Note: the PDK is modified. The flow below ran on ASAP7 with modified .lib files, in which the cells' delays, pin capacitances and power were randomly rescaled. The results are therefore not those of the original ASAP7. The other PDK files (.lef, .gds, wire RC) are unchanged.

===== src/rtl/j2_pkg.sv =====
// Shared j2 core definitions: stack operation encoding used by the stacks and the core ALU.
package j2_pkg;

  typedef logic [1:0] stack_op_t;

  localparam stack_op_t STACK_OP_HOLD  = 2'b00;
  localparam stack_op_t STACK_OP_PUSH  = 2'b01;
  localparam stack_op_t STACK_OP_POP   = 2'b10;
  localparam stack_op_t STACK_OP_DROP2 = 2'b11;

endpackage


===== src/rtl/cached_stack_ram.sv =====
// Stack body storage: one synchronous write port and three asynchronous read ports.
// Contents are deliberately left unreset; only the stack pointer state is reset.
module stack_ram #(
  parameter int WIDTH      = 16,
  parameter int DEPTH_LOG2 = 5
) (
  input  logic                  clock,
  input  logic                  write_enable,
  input  logic [DEPTH_LOG2-1:0] write_addr,
  input  logic [WIDTH-1:0]      write_data,
  input  logic [DEPTH_LOG2-1:0] read_addr_a,
  output logic [WIDTH-1:0]      read_data_a,
  input  logic [DEPTH_LOG2-1:0] read_addr_b,
  output logic [WIDTH-1:0]      read_data_b,
  input  logic [DEPTH_LOG2-1:0] read_addr_c,
  output logic [WIDTH-1:0]      read_data_c
);

  localparam int N = 1 << DEPTH_LOG2;

  logic [WIDTH-1:0] mem [N];

  always_ff @(posedge clock) begin
    if (write_enable) begin
      mem[write_addr] <= write_data;
    end
  end

  assign read_data_a = mem[read_addr_a];
  assign read_data_b = mem[read_addr_b];
  assign read_data_c = mem[read_addr_c];

endmodule


===== src/rtl/cached_stack.sv =====
// j2 data/return stack: registered TOS, body in stack_ram, occupancy count,
// sticky overflow/underflow flags and a debug peek port.
module cached_stack
  import j2_pkg::*;
#(
  parameter int WIDTH      = 16,
  parameter int DEPTH_LOG2 = 5,
  parameter bit WRAP       = 1'b1
) (
  input  logic                  clock,
  input  logic                  active_low_reset,
  input  logic                  op_valid,
  input  logic [1:0]            op,
  input  logic                  write_top,
  input  logic [WIDTH-1:0]      top_in,
  input  logic                  clear_errors,
  input  logic [DEPTH_LOG2-1:0] peek_index,
  output logic [WIDTH-1:0]      top,
  output logic [WIDTH-1:0]      second,
  output logic [WIDTH-1:0]      peek_data,
  output logic                  peek_valid,
  output logic [DEPTH_LOG2:0]   count,
  output logic                  overflow,
  output logic                  underflow
);

  localparam logic [DEPTH_LOG2-1:0] PTR_ONE    = DEPTH_LOG2'(1);
  localparam logic [DEPTH_LOG2-1:0] PTR_TWO    = DEPTH_LOG2'(2);
  localparam logic [DEPTH_LOG2:0]   COUNT_ONE  = (DEPTH_LOG2 + 1)'(1);
  localparam logic [DEPTH_LOG2:0]   COUNT_TWO  = (DEPTH_LOG2 + 1)'(2);
  localparam logic [DEPTH_LOG2:0]   COUNT_FULL = {1'b1, {DEPTH_LOG2{1'b0}}};

  logic [DEPTH_LOG2-1:0] ptr;
  logic [DEPTH_LOG2-1:0] ptr_next;
  logic [DEPTH_LOG2:0]   count_next;
  logic [WIDTH-1:0]      top_default;
  logic [WIDTH-1:0]      top_next;
  logic                  push_write;
  logic                  overflow_hit;
  logic                  underflow_hit;
  logic                  allow;
  logic                  execute;
  logic                  ram_write;
  logic [WIDTH-1:0]      body_ptr;
  logic [WIDTH-1:0]      body_ptr_less1;

  stack_op_t stack_op;
  assign stack_op = op;

  // Error detection is independent of WRAP; WRAP only decides whether the op still executes.
  always_comb begin
    overflow_hit  = 1'b0;
    underflow_hit = 1'b0;
    if (op_valid) begin
      case (stack_op)
        STACK_OP_PUSH:  overflow_hit  = (count == COUNT_FULL);
        STACK_OP_POP:   underflow_hit = (count == '0);
        STACK_OP_DROP2: underflow_hit = (count < COUNT_TWO);
        default:        ;
      endcase
    end
  end

  generate
    if (WRAP) begin : g_wrap
      assign allow = 1'b1;
    end else begin : g_reject
      assign allow = !(overflow_hit || underflow_hit);
    end
  endgenerate

  assign execute = op_valid && allow;

  always_comb begin
    ptr_next    = ptr;
    count_next  = count;
    top_default = top;
    push_write  = 1'b0;
    case (stack_op)
      STACK_OP_HOLD: begin
        top_default = top;
      end
      STACK_OP_PUSH: begin
        push_write = 1'b1;
        ptr_next   = ptr + PTR_ONE;
        count_next = (count == COUNT_FULL) ? COUNT_FULL : count + COUNT_ONE;
      end
      STACK_OP_POP: begin
        top_default = body_ptr;
        ptr_next    = ptr - PTR_ONE;
        count_next  = (count == '0) ? '0 : count - COUNT_ONE;
      end
      STACK_OP_DROP2: begin
        top_default = body_ptr_less1;
        ptr_next    = ptr - PTR_TWO;
        count_next  = (count < COUNT_TWO) ? '0 : count - COUNT_TWO;
      end
      default: ;
    endcase
    top_next = write_top ? top_in : top_default;
  end

  // Gating with the reset keeps an op that is in flight when reset asserts from touching the body.
  assign ram_write = execute && push_write && active_low_reset;

  stack_ram #(
    .WIDTH      (WIDTH),
    .DEPTH_LOG2 (DEPTH_LOG2)
  ) u_ram (
    .clock        (clock),
    .write_enable (ram_write),
    .write_addr   (ptr + PTR_ONE),
    .write_data   (top),
    .read_addr_a  (ptr),
    .read_data_a  (body_ptr),
    .read_addr_b  (ptr - PTR_ONE),
    .read_data_b  (body_ptr_less1),
    .read_addr_c  (ptr - peek_index),
    .read_data_c  (peek_data)
  );

  assign second     = body_ptr;
  assign peek_valid = ({1'b0, peek_index} < count);

  always_ff @(posedge clock or negedge active_low_reset) begin
    if (!active_low_reset) begin
      top       <= '0;
      ptr       <= '0;
      count     <= '0;
      overflow  <= 1'b0;
      underflow <= 1'b0;
    end else begin
      if (execute) begin
        top   <= top_next;
        ptr   <= ptr_next;
        count <= count_next;
      end
      // A fresh error in the clearing cycle leaves the flag set.
      overflow  <= (overflow && !clear_errors) || overflow_hit;
      underflow <= (underflow && !clear_errors) || underflow_hit;
    end
  end

endmodule


===== config.mk =====
export PLATFORM = asap7
export DESIGN_NAME = cached_stack
export DESIGN_NICKNAME = d
export VERILOG_FILES = /design/src/rtl/j2_pkg.sv /design/src/rtl/cached_stack_ram.sv /design/src/rtl/cached_stack.sv
export SDC_FILE = /design/constraint.sdc
export NUM_CORES = 1
export LEC_CHECK = 0
export BC_NLDM_LIB_FILES = /design/modified/asap7sc7p5t_AO_RVT_FF_nldm_211120.lib /design/modified/asap7sc7p5t_INVBUF_RVT_FF_nldm_220122.lib /design/modified/asap7sc7p5t_OA_RVT_FF_nldm_211120.lib /design/modified/asap7sc7p5t_SIMPLE_RVT_FF_nldm_211120.lib /design/modified/asap7sc7p5t_SEQ_RVT_FF_nldm_220123.lib
export BUFFER_PORTS_ARGS = -buffer_cell BUFx4_ASAP7_75t_R
export CAP_MARGIN = 10
export CORE_AREA = 2 2 35.4 35.6
export CORNER = BC
export CTS_BUF_LIST = BUFx4_ASAP7_75t_R BUFx8_ASAP7_75t_R
export DETAILED_ROUTE_END_ITERATION = 8
export DIE_AREA = 0 0 37.4 37.6
export PLACE_DENSITY = 0.68
export SLEW_MARGIN = 20
export SYNTH_ARGS = -nofsm -noshare
export SYNTH_HDL_FRONTEND = slang
export SYNTH_SLANG_ARGS = --single-unit

===== constraint.sdc =====
# times in ps, capacitances in fF
create_clock -name clock -period 780 [get_ports clock]
set_input_delay 39 -clock clock [delete_from_list [all_inputs] [get_ports clock]]
set_output_delay 39 -clock clock [all_outputs]
set_load 0.5 [all_outputs]

===== asap7_excerpts/config.mk =====
# Excerpt of asap7/config.mk
# The design's config.mk overrides what is set with ?=.
export DONT_USE_CELLS          = *x1p*_ASAP7* *xp*_ASAP7*
export DONT_USE_CELLS          += SDF* ICG*
export IO_PLACER_H             ?= M4
export IO_PLACER_V             ?= M5
export MIN_ROUTING_LAYER       ?= M2
export MIN_CLK_ROUTING_LAYER   ?= M4
export MAX_ROUTING_LAYER       ?= M7

===== asap7_excerpts/tech.lef =====
# Excerpt of asap7/lef/asap7_tech_1x_201209.lef
LAYER M2
  TYPE ROUTING ;
  DIRECTION HORIZONTAL ;
  WIDTH 0.018 ;
  PITCH 0.045 0.036 ;
END M2
LAYER M3
  TYPE ROUTING ;
  DIRECTION VERTICAL ;
  PITCH 0.036 ;
  WIDTH 0.018 ;
END M3
LAYER M4
  TYPE ROUTING ;
  DIRECTION HORIZONTAL ;
  PITCH 0.048 ;
  WIDTH 0.024 ;
END M4
LAYER M5
  TYPE ROUTING ;
  DIRECTION VERTICAL ;
  PITCH 0.048 ;
  WIDTH 0.024 ;
END M5
LAYER M6
  TYPE ROUTING ;
  DIRECTION HORIZONTAL ;
  PITCH 0.064 ;
  WIDTH 0.032 ;
END M6
LAYER M7
  TYPE ROUTING ;
  DIRECTION VERTICAL ;
  PITCH 0.064 ;
  WIDTH 0.032 ;
  TYPE ROUTING ;
  DIRECTION VERTICAL ;
END M7
# Excerpt of asap7/lef/asap7sc7p5t_28_R_1x_220121a.lef
SITE asap7sc7p5t
  CLASS CORE ;
  SIZE 0.054 BY 0.270 ;
END asap7sc7p5t

===== asap7_excerpts/setRC.tcl =====
# Excerpt of asap7/setRC.tcl
# Resistance in kohm and capacitance in fF, per um of wire. Final timing uses extracted values instead.
set_layer_rc -layer M2 -resistance 4.62311E-02 -capacitance 1.84542E-01
set_layer_rc -layer M3 -resistance 3.63251E-02 -capacitance 1.53955E-01
set_layer_rc -layer M4 -resistance 2.03083E-02 -capacitance 1.89434E-01
set_layer_rc -layer M5 -resistance 1.93005E-02 -capacitance 1.71593E-01
set_layer_rc -layer M6 -resistance 1.18619E-02 -capacitance 1.76146E-01
set_layer_rc -layer M7 -resistance 1.25311E-02 -capacitance 1.47030E-01
set_wire_rc -signal -resistance 3.23151E-02 -capacitance 1.73323E-01
set_wire_rc -clock -resistance 5.13971E-02 -capacitance 1.44549E-01

===== asap7_excerpts/modified/cells.lib =====
/* modified .lib: these are not the original PDK's values */
/* An excerpt, not the whole library; the values are the modified ones that the flow read. Cells:
   for some kinds of gate, the type with the most instances after synthesis of run 1. Some cells of
   the worst setup path after layout of run 1 are included. Some of that path's arcs have their
   delay table, with only the index points near the path's slews and loads. Of an arc's conditions,
   only those that set its delay on the path are kept. The other tables are samples, cut to their
   first index points. Units and nominal conditions, the same in each file, are given once. Other
   cells, attributes and tables are omitted. */
/* /design/modified/asap7sc7p5t_AO_RVT_FF_nldm_211120.lib (modified) */
library (asap7sc7p5t_AO_RVT_FF_nldm_211120) {
  delay_model : table_lookup;
  capacitive_load_unit (1,ff);
  leakage_power_unit : "1pW";
  time_unit : "1ps";
  voltage_unit : "1V";
  nom_voltage : 0.77;
  lu_table_template (delay_template_7x7_x1) {
    variable_1 : input_net_transition;
    variable_2 : total_output_net_capacitance;
  }
  cell (AO21x1_ASAP7_75t_R) {
    area : 0.08748;
    leakage_power () {
      value : 75.4539;
    }
    pin (Y) {
      direction : output;
      function : "(A1 * A2) + (B)";
      max_capacitance : 46.08;
      timing () {
        related_pin : "A1";
        timing_sense : positive_unate;
        timing_type : combinational;
        cell_rise (delay_template_7x7_x1) {
          index_1 ("5, 10, 20");
          index_2 ("0.72, 1.44, 2.88");
          values ( \
            "18.3352, 21.7176, 27.7761", \
            "19.6407, 23.0287, 29.0791", \
            "21.8023, 25.2522, 31.367" \
          );
        }
      }
    }
    pin (A1) {
      direction : input;
      capacitance : 0.694409;
      rise_capacitance : 0.694409;
      fall_capacitance : 0.684989;
    }
    pin (A2) {
      direction : input;
      capacitance : 0.710274;
      rise_capacitance : 0.710274;
      fall_capacitance : 0.710081;
    }
    pin (B) {
      direction : input;
      capacitance : 0.710599;
      rise_capacitance : 0.702036;
      fall_capacitance : 0.710599;
    }
  }
}
/* /design/modified/asap7sc7p5t_INVBUF_RVT_FF_nldm_220122.lib (modified) */
library (asap7sc7p5t_INVBUF_RVT_FF_nldm_211120) {
  lu_table_template (delay_template_7x7_x1) {
    variable_1 : input_net_transition;
    variable_2 : total_output_net_capacitance;
  }
  cell (BUFx2_ASAP7_75t_R) {
    area : 0.0729;
    leakage_power () {
      value : 89.588;
    }
    pin (Y) {
      direction : output;
      function : "A";
      max_capacitance : 92.16;
    }
    pin (A) {
      direction : input;
      capacitance : 0.467404;
      rise_capacitance : 0.467404;
      fall_capacitance : 0.467132;
    }
  }
  cell (BUFx4_ASAP7_75t_R) {
    area : 0.10206;
    pin (Y) {
      direction : output;
      function : "A";
      max_capacitance : 184.32;
      timing () {
        related_pin : "A";
        timing_sense : positive_unate;
        timing_type : combinational;
        cell_fall (delay_template_7x7_x1) {
          index_1 ("10, 20");
          index_2 ("2.88, 5.76, 11.52");
          values ( \
            "40.0877, 45.2074, 53.5846", \
            "46.8865, 51.9763, 60.3498" \
          );
        }
      }
    }
    pin (A) {
      direction : input;
      capacitance : 0.471392;
      rise_capacitance : 0.471392;
      fall_capacitance : 0.471006;
    }
  }
  cell (INVx1_ASAP7_75t_R) {
    area : 0.04374;
    leakage_power () {
      value : 30.9854;
    }
    pin (Y) {
      direction : output;
      function : "!A";
      max_capacitance : 46.08;
      timing () {
        related_pin : "A";
        timing_sense : negative_unate;
        timing_type : combinational;
        cell_rise (delay_template_7x7_x1) {
          index_1 ("5, 10, 20");
          index_2 ("0.72, 1.44");
          values ( \
            "8.59726, 11.8663", \
            "11.0438, 14.6499", \
            "14.5062, 19.2962" \
          );
        }
      }
    }
    pin (A) {
      direction : input;
      capacitance : 0.793111;
      rise_capacitance : 0.793066;
      fall_capacitance : 0.793111;
    }
  }
}
/* /design/modified/asap7sc7p5t_OA_RVT_FF_nldm_211120.lib (modified) */
library (asap7sc7p5t_OA_RVT_FF_nldm_211120) {
  lu_table_template (delay_template_7x7_x1) {
    variable_1 : input_net_transition;
    variable_2 : total_output_net_capacitance;
  }
  power_lut_template (power_template_7x7_x1) {
    variable_1 : input_transition_time;
    variable_2 : total_output_net_capacitance;
  }
  cell (OA21x2_ASAP7_75t_R) {
    area : 0.10206;
    leakage_power () {
      value : 157.463;
    }
    pin (Y) {
      direction : output;
      function : "(A1 * B) + (A2 * B)";
      max_capacitance : 92.16;
      internal_power () {
        related_pin : "B";
        when : "(!A1 * A2)";
        rise_power (power_template_7x7_x1) {
          index_1 ("5, 10, 20");
          index_2 ("1.44, 2.88");
          values ( \
            "0.258687, 0.270658", \
            "0.251658, 0.262835", \
            "0.245991, 0.253989" \
          );
        }
      }
    }
    pin (A1) {
      direction : input;
      capacitance : 0.531787;
      rise_capacitance : 0.524703;
      fall_capacitance : 0.531787;
    }
    pin (A2) {
      direction : input;
      capacitance : 0.557701;
      rise_capacitance : 0.557701;
      fall_capacitance : 0.557642;
    }
    pin (B) {
      direction : input;
      capacitance : 0.547236;
      rise_capacitance : 0.547236;
      fall_capacitance : 0.541157;
    }
  }
  cell (OA22x2_ASAP7_75t_R) {
    area : 0.1458;
    pin (Y) {
      direction : output;
      function : "(A1 * B1) + (A1 * B2) + (A2 * B1) + (A2 * B2)";
      max_capacitance : 92.16;
      timing () {
        related_pin : "B2";
        timing_sense : positive_unate;
        timing_type : combinational;
        when : "(A1 * A2 * !B1)";
        cell_fall (delay_template_7x7_x1) {
          index_1 ("20, 40");
          index_2 ("1.44, 2.88");
          values ( \
            "35.3449, 39.1184", \
            "43.658, 47.5433" \
          );
        }
      }
    }
    pin (A1) {
      direction : input;
      capacitance : 0.5253;
      rise_capacitance : 0.518725;
      fall_capacitance : 0.5253;
    }
    pin (A2) {
      direction : input;
      capacitance : 0.558648;
      rise_capacitance : 0.558388;
      fall_capacitance : 0.558648;
    }
    pin (B1) {
      direction : input;
      capacitance : 0.484355;
      rise_capacitance : 0.484355;
      fall_capacitance : 0.484058;
    }
    pin (B2) {
      direction : input;
      capacitance : 0.531657;
      rise_capacitance : 0.531657;
      fall_capacitance : 0.525994;
    }
  }
}
/* /design/modified/asap7sc7p5t_SIMPLE_RVT_FF_nldm_211120.lib (modified) */
library (asap7sc7p5t_SIMPLE_RVT_FF_nldm_250407) {
  lu_table_template (delay_template_7x7) {
    variable_1 : input_net_transition;
    variable_2 : total_output_net_capacitance;
  }
  power_lut_template (power_template_7x7) {
    variable_1 : input_transition_time;
    variable_2 : total_output_net_capacitance;
  }
  cell (AND3x1_ASAP7_75t_R) {
    area : 0.08748;
    cell_leakage_power : 62.5478;
    leakage_power () {
      value : 62.5478;
    }
    pin (Y) {
      direction : output;
      function : "(A * B * C)";
      max_capacitance : 46.08;
      timing () {
        related_pin : "A";
        timing_sense : positive_unate;
        timing_type : combinational;
        cell_rise (delay_template_7x7) {
          index_1 ("5, 10, 20");
          index_2 ("0.72, 1.44");
          values ( \
            "31.4274, 36.5352", \
            "33.9329, 39.0122", \
            "38.8993, 44.0053" \
          );
        }
      }
    }
    pin (A) {
      direction : input;
      capacitance : 0.777453;
      rise_capacitance : 0.776382;
      fall_capacitance : 0.777453;
    }
    pin (B) {
      direction : input;
      capacitance : 0.728812;
      rise_capacitance : 0.728812;
      fall_capacitance : 0.715518;
    }
    pin (C) {
      direction : input;
      capacitance : 0.768046;
      rise_capacitance : 0.768046;
      fall_capacitance : 0.753839;
    }
  }
  cell (MAJx2_ASAP7_75t_R) {
    area : 0.13122;
    cell_leakage_power : 154.888;
    leakage_power () {
      value : 154.888;
    }
    pin (Y) {
      direction : output;
      function : "(A * B) + (A * C) + (B * C)";
      max_capacitance : 92.16;
      timing () {
        related_pin : "A";
        timing_sense : positive_unate;
        timing_type : combinational;
        cell_rise (delay_template_7x7) {
          index_1 ("5, 10, 20");
          index_2 ("1.44, 2.88");
          values ( \
            "23.2767, 26.8779", \
            "25.2997, 28.8953", \
            "29.3015, 32.8864" \
          );
        }
      }
    }
    pin (A) {
      direction : input;
      capacitance : 0.613883;
      rise_capacitance : 0.613883;
      fall_capacitance : 0.613598;
    }
    pin (B) {
      direction : input;
      capacitance : 1.16315;
      rise_capacitance : 1.15287;
      fall_capacitance : 1.16315;
    }
    pin (C) {
      direction : input;
      capacitance : 1.00167;
      rise_capacitance : 0.999294;
      fall_capacitance : 1.00167;
    }
  }
  cell (NAND2x1_ASAP7_75t_R) {
    area : 0.08748;
    cell_leakage_power : 82.5158;
    leakage_power () {
      value : 82.5158;
    }
    pin (Y) {
      direction : output;
      function : "(!A) + (!B)";
      max_capacitance : 46.08;
      timing () {
        related_pin : "A";
        timing_sense : negative_unate;
        timing_type : combinational;
        cell_rise (delay_template_7x7) {
          index_1 ("160, 320");
          index_2 ("1.44, 2.88, 5.76");
          values ( \
            "65.9985, 82.2868, 108.371", \
            "95.5959, 116.233, 150.884" \
          );
        }
      }
      internal_power () {
        related_pin : "B";
        rise_power (power_template_7x7) {
          index_1 ("5, 10");
          index_2 ("0.72, 1.44, 2.88");
          values ( \
            "0.277121, 0.302983, 0.326646", \
            "0.252751, 0.275189, 0.301287" \
          );
        }
      }
    }
    pin (A) {
      direction : input;
      capacitance : 1.2732;
      rise_capacitance : 1.2732;
      fall_capacitance : 1.23347;
    }
    pin (B) {
      direction : input;
      capacitance : 1.27505;
      rise_capacitance : 1.27315;
      fall_capacitance : 1.27505;
    }
  }
  cell (NOR2x1_ASAP7_75t_R) {
    area : 0.08748;
    cell_leakage_power : 36.6983;
    leakage_power () {
      value : 36.6983;
    }
    pin (Y) {
      direction : output;
      function : "(!A * !B)";
      max_capacitance : 46.08;
      timing () {
        related_pin : "A";
        timing_sense : negative_unate;
        timing_type : combinational;
        cell_rise (delay_template_7x7) {
          index_1 ("5, 10");
          index_2 ("0.72, 1.44");
          values ( \
            "10.6399, 13.6022", \
            "12.551, 15.6079" \
          );
        }
      }
    }
    pin (A) {
      direction : input;
      capacitance : 0.91513;
      rise_capacitance : 0.88431;
      fall_capacitance : 0.91513;
    }
    pin (B) {
      direction : input;
      capacitance : 0.92752;
      rise_capacitance : 0.92752;
      fall_capacitance : 0.925873;
    }
  }
  cell (OR3x1_ASAP7_75t_R) {
    area : 0.08748;
    cell_leakage_power : 50.9647;
    leakage_power () {
      value : 50.9647;
    }
    pin (Y) {
      direction : output;
      function : "(A) + (B) + (C)";
      max_capacitance : 46.08;
      timing () {
        related_pin : "A";
        timing_sense : positive_unate;
        timing_type : combinational;
        cell_rise (delay_template_7x7) {
          index_1 ("5, 10, 20");
          index_2 ("0.72, 1.44, 2.88");
          values ( \
            "10.9841, 13.2727, 17.5624", \
            "12.5314, 14.8229, 19.1209", \
            "14.645, 16.9695, 21.3263" \
          );
        }
      }
    }
    pin (A) {
      direction : input;
      capacitance : 0.719065;
      rise_capacitance : 0.719065;
      fall_capacitance : 0.717714;
    }
    pin (B) {
      direction : input;
      capacitance : 0.674506;
      rise_capacitance : 0.661606;
      fall_capacitance : 0.674506;
    }
    pin (C) {
      direction : input;
      capacitance : 0.710895;
      rise_capacitance : 0.696479;
      fall_capacitance : 0.710895;
    }
  }
  cell (TIEHIx1_ASAP7_75t_R) {
    area : 0.04374;
    cell_leakage_power : 0.89944;
    leakage_power () {
      value : 0.89944;
    }
    pin (H) {
      direction : output;
      function : "1";
    }
  }
  cell (XNOR2x2_ASAP7_75t_R) {
    area : 0.16038;
    cell_leakage_power : 120.405;
    leakage_power () {
      value : 120.405;
    }
    pin (Y) {
      direction : output;
      function : "(A * B) + (!A * !B)";
      max_capacitance : 92.16;
      timing () {
        related_pin : "A";
        timing_sense : non_unate;
        timing_type : combinational;
        cell_rise (delay_template_7x7) {
          index_1 ("5, 10, 20");
          index_2 ("1.44, 2.88");
          values ( \
            "25.2971, 28.0633", \
            "26.7067, 29.4795", \
            "29.1737, 31.943" \
          );
        }
      }
    }
    pin (A) {
      direction : input;
      capacitance : 0.984838;
      rise_capacitance : 0.979005;
      fall_capacitance : 0.984838;
    }
    pin (B) {
      direction : input;
      capacitance : 0.923049;
      rise_capacitance : 0.923049;
      fall_capacitance : 0.835577;
    }
  }
}
/* /design/modified/asap7sc7p5t_SEQ_RVT_FF_nldm_220123.lib (modified) */
library (asap7sc7p5t_SEQ_RVT_FF_nldm_220123) {
  lu_table_template (delay_template_7x7) {
    variable_1 : input_net_transition;
    variable_2 : total_output_net_capacitance;
  }
  power_lut_template (passive_power_template_7x1) {
    variable_1 : input_transition_time;
  }
  cell (DFFASRHQNx1_ASAP7_75t_R) {
    area : 0.37908;
    pin (QN) {
      direction : output;
      function : "IQN";
      max_capacitance : 46.08;
      timing () {
        related_pin : "CLK";
        timing_sense : non_unate;
        timing_type : rising_edge;
        cell_fall (delay_template_7x7) {
          index_1 ("20, 40, 80");
          index_2 ("1.44, 2.88, 5.76");
          values ( \
            "68.0563, 77.6706, 92.3096", \
            "74.3595, 83.9598, 98.6106", \
            "82.7319, 92.3377, 106.982" \
          );
        }
      }
    }
    pin (CLK) {
      direction : input;
      capacitance : 0.49812;
      rise_capacitance : 0.49812;
      fall_capacitance : 0.497928;
    }
    pin (D) {
      direction : input;
      capacitance : 0.617195;
      rise_capacitance : 0.617195;
      fall_capacitance : 0.614306;
    }
    pin (RESETN) {
      direction : input;
      capacitance : 0.79488;
      rise_capacitance : 0.79488;
      fall_capacitance : 0.7923;
    }
    pin (SETN) {
      direction : input;
      capacitance : 1.15282;
      rise_capacitance : 1.15049;
      fall_capacitance : 1.15282;
    }
    ff (IQN,IQNN) {
      clear : "!SETN";
      clocked_on : "CLK";
      next_state : "!D";
      preset : "!RESETN";
    }
  }
  cell (DFFHQNx1_ASAP7_75t_R) {
    area : 0.2916;
    leakage_power () {
      value : 165.768;
    }
    pin (QN) {
      direction : output;
      function : "IQN";
      max_capacitance : 46.08;
    }
    pin (CLK) {
      direction : input;
      capacitance : 0.51679;
      rise_capacitance : 0.512275;
      fall_capacitance : 0.51679;
      internal_power () {
        when : "(!D * !QN)";
        fall_power (passive_power_template_7x1) {
          index_1 ("5, 10");
          values ( \
            "1.00731, 0.999183" \
          );
        }
      }
    }
    pin (D) {
      direction : input;
      capacitance : 0.615136;
      rise_capacitance : 0.615136;
      fall_capacitance : 0.613063;
    }
    ff (IQN,IQNN) {
      clocked_on : "CLK";
      next_state : "!D";
    }
  }
}

The following results are with the modified .lib, not the original.
* Yosys cells after proc, flatten, opt, wreduce, memory -nomap -nowiden
Memory sizes are Yosys's and may differ from the RTL's. Index checks and enable logic that the tools add are counted.
Storage, ports and cells: bits in writable memories 512, input port bits 28, register bits 29, word-level logic and storage cells 45, output and inout port bits 57, memories kept 1
Operators by class: mux-type cells 14, $lt $le $gt $ge 2, reduce and logical (&&, ||, !) cells 12, add/subtract/negate cells 7, equal/unequal tests 4
Memory list:
- u_ram.mem | words 32, width 16, read ports 3, clocked after memory_dff 0, write ports 1, RTL line cached_stack_ram.sv:21 | logic [WIDTH-1:0] mem [N];
Operator list (number):
- 16-bit one-hot mux with 2 select lines | 1
- 6-bit 2-to-1 mux | 3
- 6-bit one-hot mux with 3 select lines | 1
- 16-bit 2-to-1 mux | 1
- 5-bit one-hot mux with 3 select lines | 1
- 6-bit by 1-bit adder with 6-bit output, second input constant | 1
- 6-bit == test, second input constant | 1
- 6-bit zero test | 1
- 5-bit by 6-bit less-than comparator with 1-bit output | 1
- 6-bit by 2-bit less-than comparator with 1-bit output, second input constant | 1
- 1-bit 2-to-1 mux | 6
- 3-bit nonzero test | 2
- 6-bit by 1-bit subtractor with 6-bit output, second input constant | 1
- 6-bit by 2-bit subtractor with 6-bit output, second input constant | 1
- 5-bit by 1-bit adder with 5-bit output, second input constant | 1
- 5-bit by 1-bit subtractor with 5-bit output, second input constant | 1
- 5-bit by 2-bit subtractor with 5-bit output, second input constant | 1
- 5-bit subtractor | 1
- 2-bit == test, second input constant | 2
- 1-bit logical AND | 4
- 2-bit AND reduction | 2
- 2-bit by 1-bit == test with 1-bit output, second input constant | 1
- 1-bit logical OR | 2
- 1-bit one-hot mux with 2 select lines | 1
- 1-bit zero test | 1

* Logic depth before layout (Yosys ltp)
Gate-level depths: netlist of run 1.
depth in word-level cells 6, gate-level depth with buffers 15, mapped depth without buffers 8

* Cells and area by module
A second synthesis of run 1 with hierarchy kept.
Second synthesis, totals: cells, all modules 4839, area, all modules 554.404 um2
Modules (own cells, without submodules):
- stack_ram | area an instance 516.074 um2, cells an instance 4523, times used 1
- cached_stack | area an instance 38.331 um2, cells an instance 316, times used 1

* Worst setup path before layout of run 1
OpenSTA, ideal clock, no wires.
path kind reg-to-output, start register ptr[0], end output peek_data[12], setup slack 54.1 ps, buffers on the path 8, data arrival time 686.9 ps, stages on the path, launching flop included 15, cell sequence DFFASRHQNx1 -> BUFx3 -> BUFx3 -> BUFx3 -> BUFx2 -> BUFx2 -> AND2x2 -> FAx1 -> BUFx2 -> BUFx2 -> BUFx2 -> AO21x1 -> OA211x2 -> AO21x1 -> OA21x2
On the way: word-level cells in the longest chain between the ends 2
Ends and longest elaborated chain:
- from (decl) | RTL line cached_stack.sv:33 | logic [DEPTH_LOG2-1:0] ptr;
- from (signal assigned) | RTL line cached_stack.sv:135 | ptr <= ptr_next;
- 5-bit subtractor | RTL line cached_stack.sv:118 | .read_addr_c (ptr - peek_index),
- memory 32 x 16 bit
- to (decl) | RTL line cached_stack.sv:20 | output logic [WIDTH-1:0] peek_data,
No other way between the ends.

* Worst setup path in the final report of run 1
start register ptr[0], end output second[2]
On the way: word-level cells in the longest chain between the ends 1
Ends and longest elaborated chain:
- memory 32 x 16 bit
- to (decl) | RTL line cached_stack.sv:19 | output logic [WIDTH-1:0] second,
No other way between the ends.

* Use of the excerpt's cells after synthesis of run 1
Instances and area:
- NAND2x1 | number 738, total area 64.560 um2
- OA21x2 | number 630, total area 64.298 um2
- DFFHQNx1 | number 512, total area 149.299 um2
- BUFx2 | number 464, total area 33.826 um2
- AO21x1 | number 425, total area 37.179 um2
- OR3x1 | number 403, total area 35.254 um2
- INVx1 | number 394, total area 17.234 um2
- AND3x1 | number 82, total area 7.173 um2
- NOR2x1 | number 48, total area 4.199 um2
- DFFASRHQNx1 | number 29, total area 10.993 um2
- XNOR2x2 | number 17, total area 2.726 um2
- OA22x2 | number 17, total area 2.479 um2
- MAJx2 | number 6, total area 0.787 um2
- TIEHIx1 | number 1, total area 0.044 um2
- types not in the excerpt (28) | number 1033, total area 122.909 um2
- total | number 4799, total area 552.961 um2

* Cell delays on the worst setup path of the routed design of run 1
Loads are pin plus wire capacitance. Wire resistance can move a delay away from a plain table lookup.
Start of the path: path kind reg-to-output, launch clock arrival 149.8 ps
Arcs:
- DFFASRHQNx1 | timing arc CLK -> QN, edges rise -> fall, wire delay to the input 0.0 ps, input transition 20.5 ps, fanout 2, load capacitance 1.85 fF, arc delay 70.9 ps, arrival at the output 220.6 ps
- BUFx6f | timing arc A -> Y, edges fall -> fall, wire delay to the input 0.1 ps, input transition 32.9 ps, fanout 55, load capacitance 56.42 fF, arc delay 62.6 ps, arrival at the output 283.4 ps
- BUFx6f | timing arc A -> Y, edges fall -> fall, wire delay to the input 16.6 ps, input transition 125.1 ps, fanout 82, load capacitance 69.25 fF, arc delay 86.1 ps, arrival at the output 386.0 ps
- NAND2x1 | timing arc A -> Y, edges fall -> rise, wire delay to the input 81.7 ps, input transition 279.9 ps, fanout 2, load capacitance 1.86 fF, arc delay 93.9 ps, arrival at the output 561.5 ps
- BUFx3 | timing arc A -> Y, edges rise -> rise, wire delay to the input 0.1 ps, input transition 96.9 ps, fanout 4, load capacitance 4.40 fF, arc delay 56.0 ps, arrival at the output 617.7 ps
- OA222x2 | timing arc C2 -> Y, edges rise -> rise, wire delay to the input 0.3 ps, input transition 28.4 ps, fanout 1, load capacitance 1.11 fF, arc delay 43.4 ps, arrival at the output 661.5 ps
- OAI21x1 | timing arc A2 -> Y, edges rise -> fall, wire delay to the input 0.1 ps, input transition 20.1 ps, fanout 1, load capacitance 1.03 fF, arc delay 13.8 ps, arrival at the output 675.4 ps
- OA22x2 | timing arc B2 -> Y, edges fall -> fall, wire delay to the input 0.1 ps, input transition 33.4 ps, fanout 2, load capacitance 2.41 fF, arc delay 43.4 ps, arrival at the output 718.9 ps
- BUFx4 | timing arc A -> Y, edges fall -> fall, wire delay to the input 0.4 ps, input transition 19.2 ps, fanout 1, load capacitance 0.79 fF, arc delay 42.7 ps, arrival at the output 762.0 ps
At the end point: data arrival time 762.1 ps, data required time 741.0 ps, setup slack -21.1 ps

The following results are with the modified .lib, not the original.
==> metrics.txt, run 1 <==
total of fill cells in the finished design 5950; ANT nets after route 0; pre-CTS setup slack 94.47 ps; post-route clock skew 10.28 ps; number of CTS-inserted buffers 78; Critical path buffers and inverters 4; DIE HEIGHT 37.60 µm; Critical Path Source ptr[0]$_DFFE_PN0P_; Synth Instances 4799; max-slew violation count 0; number of port buffers 84; cell types with the largest area share after synthesis DFFHQNx1, OA211x2, NAND2x1, OA21x2, AO21x1; Slew Limit Headroom 6.394%; wire length of the first global-routing pass 25780 µm; total grt overflow 0; worst-path cell with the longest stage delay NAND2x1; Clock Sink Count 541; kind of cell adding the most delay to the critical path buffers and inverters; final standard cell utilization of the core 51.94%; CP max FO between 80 and 90; routed length per placed instance 3.741 µm; via count of the first global-routing pass 39.12k; cell chain of the critical path BUFx6f -> BUFx6f -> NAND2x1 -> BUFx3 -> OA222x2 -> OAI21x1 -> OA22x2 -> BUFx4; largest buffer count on any clock path 3; Worst EP arrival approximately 760 ps; antenna fix cells 0; RSZ-0062 raised after global routing yes; number of flip-flops and latches in the synthesized netlist about 540; ys async rst share roughly 5.4%; proportion of layout cells with a drive suffix above 1 about 40%; clock edge transition at the registers on the reported setup and hold paths 21 ps; crit end category output pin; HPWL after detailed placement 12040 µm; count of final hold-check violations 0; final hold slack ~11 ps; core region area 1106 µm²; run status finished with violations; routed vias approximately 48k; number of design rule violations left after detail routing 0; violated checks setup timing; insertion delay of the later-clocked pin in the worst-skew pair 152 ps; Mapped Avg Cell Area 0.1152 µm²; Hold WC Path Type in -> reg; detailed-route vias per instance 9.568; transition at the pin with the smallest max-transition slack 299.5 ps; most frequently used cell type in the post-synthesis netlist NAND2x1; Synth Flop Type DFFHQNx1; number of stages on the worst setup path 8; Min-Delay Startpoint top_in[4]; library cell occupying the most area in the post-synthesis netlist DFFHQNx1; warning count from the yosys run 1; Min-Delay Path Depth 5; TritonCTS clock tree built; Unique masters post-synth 42; Critical Path Most Common Cell BUFx6f; die width 37.40 µm; critical path data required time 741 ps; critical path type reg -> out; top cell types by occurrence after synthesis NAND2x1, OA21x2, OA211x2; level count of the clock H-tree 3; FF-to-FF path depth 7; Worst IR Drop VDD 6.725 mV; startpoint of the most critical register-to-register path ptr[0]$_DFFE_PN0P_; area share of the leading cell type in the synthesized netlist 27.00%; Total Die Area ~1400 µm²; global router's overall resource usage 15.25%; Initial Util 49.97%; placer congestion estimate around 0.62; area of the mapped netlist 553.0 µm²; I/O pin cnt 85; drt first pass iters 4; top achievable clock speed 1248 MHz; Final period util 102.7%; Final Total Pwr 10.44 mW; NumNets Final 4723; cell leakage power 435.3 nW; reported max-cap violation count 0; Power per Cell Area 18160 nW/µm²; smallest setup slack after layout -21.08 ps; area growth from synthesis to layout 3.929%; root buffer cell BUFx8; sequential fraction of the synthesis area approximately 29%; final number of setup-violating endpoints 8; DRT Wirelength 18930 µm; startpoint type of the worst setup path flip-flop; delay of the slowest cell on the worst path around 94 ps; final critical-path required period around 800 ps; count of routing violations after the opening detailed-route iteration 1360; pin count of the biggest net entering global routing 86; number of rows in the core area 123
path summary, 6_finish.rpt:
check	endpoint	slack, ps
max	second[2]	-21
min	top[4]$_DFFE_PN0P_	11
max reg2reg	u_ram.mem[31][8]$_DFFE_PP_	112
min reg2reg	u_ram.mem[12][7]$_DFFE_PP_	70
max in group asynchronous	count[5]$_DFFE_PN0P_	651
min in group asynchronous	count[1]$_DFFE_PN0P_	27
cell families after synthesis:
logic type / Yosys count / synth area share [%]
and+or+nand+nor: 1398 / 22.25
adders and majority gates: 7 / 0.1793
AOI/OAI and AO/OA: 1875 / 36.96
DFF: 541 / 28.99
other: 1 / 0.007910
buffers and inverters: 956 / 11.01
xor gates and xnor gates: 21 / 0.6091
per-layer routing:
layer	wire, µm	share of wire, %	track usage (%)	up-vias
M2	5886	31	34.06	26480
M6	14	0.074	0	0
M7	0	0	0	-
M1	-	-	-	16589
M5	855	4.5	4.287	14
M4	3283	17	5.435	539
M3	8891	47	30.56	4802
cells in the final DEF (no fill, tap or decap), types with 47 or more instances in the layout:
| cell type | n |
|---|---|
| AND2x2 | 65 |
| AND3x1 | 78 |
| AO21x1 | 423 |
| BUFx2 | 54 |
| BUFx3 | 144 |
| BUFx4 | 111 |
| BUFx8 | 81 |
| DFFHQNx1 | 512 |
| INVx1 | 419 |
| NAND2x1 | 730 |
| NOR2x1 | 47 |
| OA211x2 | 600 |
| OA21x2 | 630 |
| OR3x1 | 403 |
report_power, final:
part           internal [mW]  switching [mW]
sequential              2.24           0.320
clock                  0.433           0.413
combinational           3.72            3.31
total                   6.39            4.04
final cells by class:
| type | instances | area (µm²) | share of cell area [%] |
|---|---|---|---|
| sequential | 541 | 160.3 | 27.89 |
| timing repair buffer | 343 | 35.34 | 6.150 |
| tap | 308 | 8.981 | 1.563 |
| multi-input combinational | 3303 | 332.9 | 57.93 |
| clock buffer | 107 | 16.75 | 2.915 |
| clock inverter | 32 | 1.502 | 0.2613 |
| inverter | 398 | 17.64 | 3.070 |
| tie | 29 | 1.268 | 0.2207 |
sequential cells by signal, indices dropped and copies added (netlist names):
register   flops
count          6
overflow       1
ptr            5
top           16
u_ram.mem    512
underflow      1
what timing repair did:
item,in CTS,in global routing
endpoints found under the setup margin,30,28
cloned,3,4
gates resized for setup,21,38
hold buffers,53,0
setup buffers,5,17
endpoints found under the hold margin,57,0
pin swaps,7,14
per-stage QoR:
stage	area, µm²	cells	TNS, ps
2_1_floorplan	554.2	4827	0
6_report	574.7	5061	-132.1
5_1_grt	574.7	5061	-32.00
3_5_place_dp	547.5	4841	0
4_1_cts	571.3	5041	-0.8021
3_3_place_gp	547.5	4841	0
tightest hold or removal path, cell delays in order:
cell and delay [ps]:
BUFx2 19, BUFx4 34, BUFx2 27, OR3x1 16, OA211x2 27
No activity file was read; power rests on OpenSTA's default activity.
==> inputs of run 2 (changes only) <==
--- a/config.mk
+++ b/config.mk
@@ -8,11 +8,11 @@
 export BC_NLDM_LIB_FILES = /design/modified/asap7sc7p5t_AO_RVT_FF_nldm_211120.lib /design/modified/asap7sc7p5t_INVBUF_RVT_FF_nldm_220122.lib /design/modified/asap7sc7p5t_OA_RVT_FF_nldm_211120.lib /design/modified/asap7sc7p5t_SIMPLE_RVT_FF_nldm_211120.lib /design/modified/asap7sc7p5t_SEQ_RVT_FF_nldm_220123.lib
 export BUFFER_PORTS_ARGS = -buffer_cell BUFx4_ASAP7_75t_R
 export CAP_MARGIN = 10
-export CORE_AREA = 2 2 35.4 35.6
+export CORE_AREA = 1 1 34.4 34.6
 export CORNER = BC
 export CTS_BUF_LIST = BUFx4_ASAP7_75t_R BUFx8_ASAP7_75t_R
 export DETAILED_ROUTE_END_ITERATION = 8
-export DIE_AREA = 0 0 37.4 37.6
+export DIE_AREA = 0 0 35.4 35.6
 export PLACE_DENSITY = 0.68
 export SLEW_MARGIN = 20
 export SYNTH_ARGS = -nofsm -noshare
The following results are with the modified .lib, not the original.
==> run 2 against run 1 <==
The flow now finishes without violations. Die area down 10%. Sequential share of layout area is 0.12 points lower. Critical path depth rose by 1. Worst setup slack improved by 23 ps. Critical endpoint is now second[13]. First-iteration DRC count up 6.6%. Non-clock buffer count is 22 lower. Power rose by 0.83%.
==> metrics.txt, run 2 (same netlist as run 1, synthesis figures left out) <==
run status complete, no violations; count of final hold-check violations 0; global router's overall resource usage 16.83%; summed area of non-filler cells in the final layout 577.3 µm²; area growth from synthesis to layout 4.395%; power share of the clock group 8.4%; worst-path cell with the longest stage delay BUFx8; Worst EP arrival 739 ps; core region area 1117 µm²; TritonCTS clock tree built; final number of setup-violating endpoints 0; crit end category output pin; top achievable clock speed 1285 MHz; placer congestion estimate between 0.6 and 0.7; root buffer cell BUFx8; Total Die Area 1260 µm²; ANT nets after route 0; placed cells approximately 4.8k; cell internal power dissipation ~6.5 mW; Final period util 99.76%; Power per Cell Area roughly 18000 nW/µm²; max reg flops 512; largest buffer count on any clock path 3; HPWL after detailed placement ~12000 µm; via count of the first global-routing pass 39.10k; antenna fix cells 0; transition at the pin with the smallest max-transition slack 240.3 ps; number of CTS-inserted buffers 79; part of the total power dissipated in sequential elements roughly 24%; M4 WL about 3100 µm; Initial Util 49.49%; Routed M2 length 5883 µm; Slew Limit Headroom roughly a quarter; Hold WC Path Type in -> reg; cell leakage power 439.0 nW; CP max FO 72; clock edge transition at the registers on the reported setup and hold paths around 21 ps; Combinational Power Share 67.3%; Critical path buffers and inverters 4; final hold slack approximately 10 ps; startpoint type of the worst setup path flip-flop; leading cell type in the layout, fill and taps excluded NAND2x1; DIE HEIGHT 35.60 µm; number of design rule violations left after detail routing 0; pin count of the biggest net entering global routing 88; critical path type reg -> out; delay of the slowest cell on the worst path about 110 ps; cell area reported after detailed placement 546.6 µm²; drt first pass iters 6; Cell Count, Final, Fillers Out about 5k; die width ~35 µm; switch share 38.66%; level count of the clock H-tree 3; total grt overflow 0; reported max-cap violation count 0; NumNets Final ~4.7k; register containing the most flip-flops in the final layout u_ram.mem; net switching power of the design 4.068 mW; Clock Sink Count 541; post-route clock skew 10.29 ps; detailed-route vias per instance 9.566; insertion delay of the later-clocked pin in the worst-skew pair 151 ps; number of rows in the core area 124; routed vias between 40k and 50k; most used cells in the layout excluding fill and tap cells NAND2x1, OA21x2, OA211x2, DFFHQNx1, AO21x1; leading registers by flop count u_ram.mem (512), top (16), count (6); kind of cell adding the most delay to the critical path buffers and inverters; critical path data required time 741 ps; Final Total Pwr about 11 mW; count of routing violations after the opening detailed-route iteration 1450; max-slew violation count 0; DRT Wirelength ~19000 µm; proportion of layout cells with a drive suffix above 1 39.96%; Worst IR Drop VDD 6.483 mV; length of routed M3 wiring 8932 µm; wire length of the first global-routing pass 25600 µm; final critical-path required period a little under 800 ps; final standard cell utilization of the core 51.67%; I/O pin cnt between 80 and 90; number of port buffers 84; cell chain of the critical path BUFx6f -> BUFx10 -> BUFx8 -> NAND2x1 -> OA211x2 -> OR3x1 -> AO32x1 -> OA22x2 -> BUFx4; routed length per placed instance 3.717 µm
==> run 2: repair_timing <==
action | CTS | global route
hold buffers | 52 | 2
setup buffers | 2 | 2
endpoints found under the setup margin | 27 | 31
pin swaps | 7 | 14
hold endpoints to repair | 57 | 7
gates resized for setup | 21 | 56
gates cloned | 2 | 13
==> run 2: final timing paths <==
check,startpoint,end,slack [ps],cells past startpoint
hold reg to reg,u_ram.mem[12][0]$_DFFE_PP_,u_ram.mem[12][0]$_DFFE_PP_,70,1
setup / recovery,ptr[1]$_DFFE_PN0P_,second[13],2,9
max in group asynchronous,active_low_reset,top[9]$_DFFE_PN0P_,630,8
setup reg to reg,ptr[0]$_DFFE_PN0P_,u_ram.mem[16][11]$_DFFE_PP_,126,10
hold / removal,op[0],ptr[1]$_DFFE_PN0P_,10,5
min in group asynchronous,active_low_reset,count[1]$_DFFE_PN0P_,28,6
==> run 2: worst register-to-register path, stage by stage, from the launching register on <==
cell and delay (ps):
DFFASRHQNx1 78, BUFx12f 55, BUFx6f 110, OR2x2 81, OR3x1 33, INVx1 22, AO21x2 69, NAND2x2 29
BUFx6f 64, NAND2x1 63, OA21x2 31
==> run 2: per-stage QoR <==
stage,setup TNS (ps),setup slack (ps)
2_1_floorplan,0,54.08
3_3_place_gp,0,132.9
3_5_place_dp,0,131.6
4_1_cts,0,0.4032
5_1_grt,-8.872,-4.438
6_report,0,1.887
==> run 2: layout make-up <==
cell class                 instances  area (µm²)
timing repair buffer             321       36.42
inverter                         398       17.64
fill                            6003       540.0
sequential                       541       160.3
clock buffer                     120       18.44
multi-input combinational       3304       333.3
tie                               29       1.268
clock inverter                    17      0.8311
tap                              311       9.069
==> run 2: power groups by stage <==
stage                     clock network [mW]  registers [mW]  logic, mW
after floorplan                            0            2.55       5.65
after global placement                     0            2.62       6.79
after detailed placement                   0            2.62       6.80
after CTS                              0.872            2.55       6.84
after global routing                   0.911            2.57       7.21
final                                  0.879            2.56       7.09
==> run 2: per-layer routing <==
layer	GRT usage (%)	vias up	share of wire [%]
M2	37.87	26332	31
M1	-	16547	-
M5	4.124	15	4.1
M6	0	0	0.075
M3	34.32	4777	48
M4	5.617	553	17
M7	0	-	0
==> inputs of run 3 (changes only) <==
--- a/config.mk
+++ b/config.mk
@@ -13,7 +13,7 @@
 export CTS_BUF_LIST = BUFx4_ASAP7_75t_R BUFx8_ASAP7_75t_R
 export DETAILED_ROUTE_END_ITERATION = 8
 export DIE_AREA = 0 0 35.4 35.6
-export PLACE_DENSITY = 0.68
+export PLACE_DENSITY_LB_ADDON = 0.2
 export SLEW_MARGIN = 20
 export SYNTH_ARGS = -nofsm -noshare
 export SYNTH_HDL_FRONTEND = slang
==> constraint.sdc (replaced) <==
# times in ps, capacitances in fF
create_clock -name clock -period 780 [get_ports clock]
set_input_delay 39 -clock clock [delete_from_list [all_inputs] [get_ports clock]]
set_output_delay 39 -clock clock [all_outputs]
set_load 10 [all_outputs]
The following results are with the modified .lib, not the original.
==> run 3 against run 2 <==
The flow now finishes with violations (setup timing). Power grew 5.0%. Sequential power about the same. First-iteration DRC count is 2.9% higher. Cell count barely moved. Non-clock buffer count down 9. Via count fell by 0.31%. Utilization is 0.12 points lower. Critical path depth unchanged. Register-to-register slack worse by 52 ps. Global-route usage increased by 0.22 points.
==> metrics.txt, run 3 (same netlist as run 1, synthesis figures left out) <==
die width 35.40 µm; global router's overall resource usage 17.05%; routed length per placed instance 3.748 µm; final number of setup-violating endpoints 4; pin count of the biggest net entering global routing roughly 100; number of CTS-inserted buffers 81; via count of the first global-routing pass 38.82k; Critical Path Most Common Cell BUFx6f; RSZ-0062 raised after global routing yes; wire length of the first global-routing pass 25830 µm; drt first pass iters 5; Clock Sink Count 541; delay of the slowest cell on the worst path 98 ps; Initial Util 49.49%; length of routed M3 wiring 8660 µm; critical path data required time between 700 and 800 ps; Worst IR Drop VDD between 5 and 6 mV; final standard cell utilization of the core between 50 and 60%; Power per Cell Area 19180 nW/µm²; level count of the clock H-tree 3; count of final hold-check violations 0; top metal layer carrying routed signals M7; cell internal power dissipation 6.481 mW; largest buffer count on any clock path 3; transition at the pin with the smallest max-transition slack 261.3 ps; part of the total power dissipated in sequential elements between 20% and 30%; Total Die Area 1260 µm²; number of design rule violations left after detail routing 0; register containing the most flip-flops in the final layout u_ram.mem; Hold WC Path Type in -> reg; top achievable clock speed 1273 MHz; area growth from synthesis to layout 4.161%; crit end category output pin; DIE HEIGHT 35.60 µm; Slew Limit Headroom between 10% and 20%; total grt overflow 0; M4 WL 3244 µm; net switching power of the design about 4.6 mW; pre-CTS setup slack 103.7 ps; final critical-path required period 785.9 ps; clock edge transition at the registers on the reported setup and hold paths 21 ps; count of routing violations after the opening detailed-route iteration 1492; ANT nets after route 0; worst-path cell with the longest stage delay BUFx6f; leading registers by flop count u_ram.mem (512), top (16), count (6); switch share between 40 and 50%; HPWL after detailed placement 11960 µm; kind of cell adding the most delay to the critical path buffers and inverters; antenna fix cells 0; Routed M2 length 6271 µm; Combinational Power Share between 60% and 70%; detailed-route vias per instance 9.535; proportion of layout cells with a drive suffix above 1 39.76%; most used cells in the layout excluding fill and tap cells NAND2x1, OA21x2, OA211x2, DFFHQNx1, AO21x1; placer congestion estimate 0.6440; reported max-cap violation count 0; run status finished with violations; cell leakage power 435.9 nW; max reg flops 512; number of port buffers 84; smallest setup slack after layout -5.852 ps; Critical path buffers and inverters 4; cell chain of the critical path BUFx6f -> BUFx12f -> BUFx6f -> NAND2x1 -> OA211x2 -> OR3x1 -> AO32x1 -> OA22x2 -> BUFx4; number of rows in the core area 124; power share of the clock group 8.1%; max-slew violation count 0; leading cell type in the layout, fill and taps excluded NAND2x1; post-route clock skew 8.846 ps; I/O pin cnt between 80 and 90; core region area 1117 µm²; violated checks setup timing; Worst EP arrival 747 ps; root buffer cell BUFx8; CP max FO 54; startpoint type of the worst setup path flip-flop; Register-to-Register Setup Slack roughly 74 ps; TritonCTS clock tree built; NumNets Final 4696; DRT Wirelength 18900 µm; routed vias 48.07k; Final period util 100.8%; critical path type reg -> out; insertion delay of the later-clocked pin in the worst-skew pair 152 ps
-- run 3: power groups by stage --
stage	sequential, mW	combinational [mW]	clock [mW]
floorplan	2.55	6.13	0
global placement	2.63	7.27	0
global route	2.58	7.72	0.923
detailed placement	2.63	7.28	0
CTS	2.56	7.36	0.884
finish	2.56	7.59	0.892
-- run 3: per-stage QoR --
| stage | TNS (ps) | cell area, µm² | power [mW] | cells | hold WS, ps |
|---|---|---|---|---|---|
| floorplan | 0 | 554.2 | 8.684 | 4827 | 13.31 |
| global placement | 0 | 544.2 | 9.901 | 4808 | 71.59 |
| detailed placement | 0 | 544.8 | 9.907 | 4812 | 71.98 |
| CTS | -0.1241 | 571.1 | 10.80 | 5016 | 0.3765 |
| global route | -47.16 | 576.0 | 11.23 | 5042 | 1.250 |
| finish | -18.42 | 576.0 | 11.05 | 5042 | 7.606 |
-- run 3: area by class of cell --
class	count	area [µm²]
clock buffer	122	18.65
clock inverter	25	1.152
fill	6144	541.3
inverter	398	17.69
multi-input combinational	3304	333.3
sequential	541	160.3
tap	311	9.069
tie	29	1.268
timing repair buffer	312	34.55
-- run 3: final timing paths --
kind                                                   from                          end  depth (start not counted)
worst max-delay path                     ptr[1]$_DFFE_PN0P_                    second[6]                          9
worst min-delay path                           clear_errors           overflow$_DFF_PN0_                          6
worst max register to register           ptr[0]$_DFFE_PN0P_          top[15]$_DFFE_PN0P_                         10
worst min register to register  u_ram.mem[12][10]$_DFFE_PP_  u_ram.mem[12][10]$_DFFE_PP_                          1
max in group asynchronous                  active_low_reset         count[4]$_DFFE_PN0P_                          6
min in group asynchronous                  active_low_reset           ptr[1]$_DFFE_PN0P_                          5
-- run 3: worst reg2reg max path, stage by stage (launching register included) --
cell	delay, ps
DFFASRHQNx1	72
BUFx6f	56
BUFx6f	75
AND2x2	137
XNOR2x2	85
BUFx3	87
OR3x1	29
AO21x1	27
OA211x2	47
AO221x1	36
OA211x2	44
-- run 3: what timing repair did --
| action | 4_1_cts | 5_1_grt |
|---|---|---|
| endpoints found under the hold margin | 57 | 0 |
| endpoints found under the setup margin | 29 | 32 |
| hold buffers | 49 | 0 |
| resized for setup | 38 | 47 |
| pin swaps | 6 | 8 |
| gates cloned | 4 | 7 |
| setup buffers | 4 | 14 |
-- run 3: per-layer routing --
metal  up-vias  GRT usage, %
M2       26356         39.40
M1       16538             -
M6           8             0
M7           -        0.3790
M3        4681         33.24
M4         462         6.464
M5          28         4.001
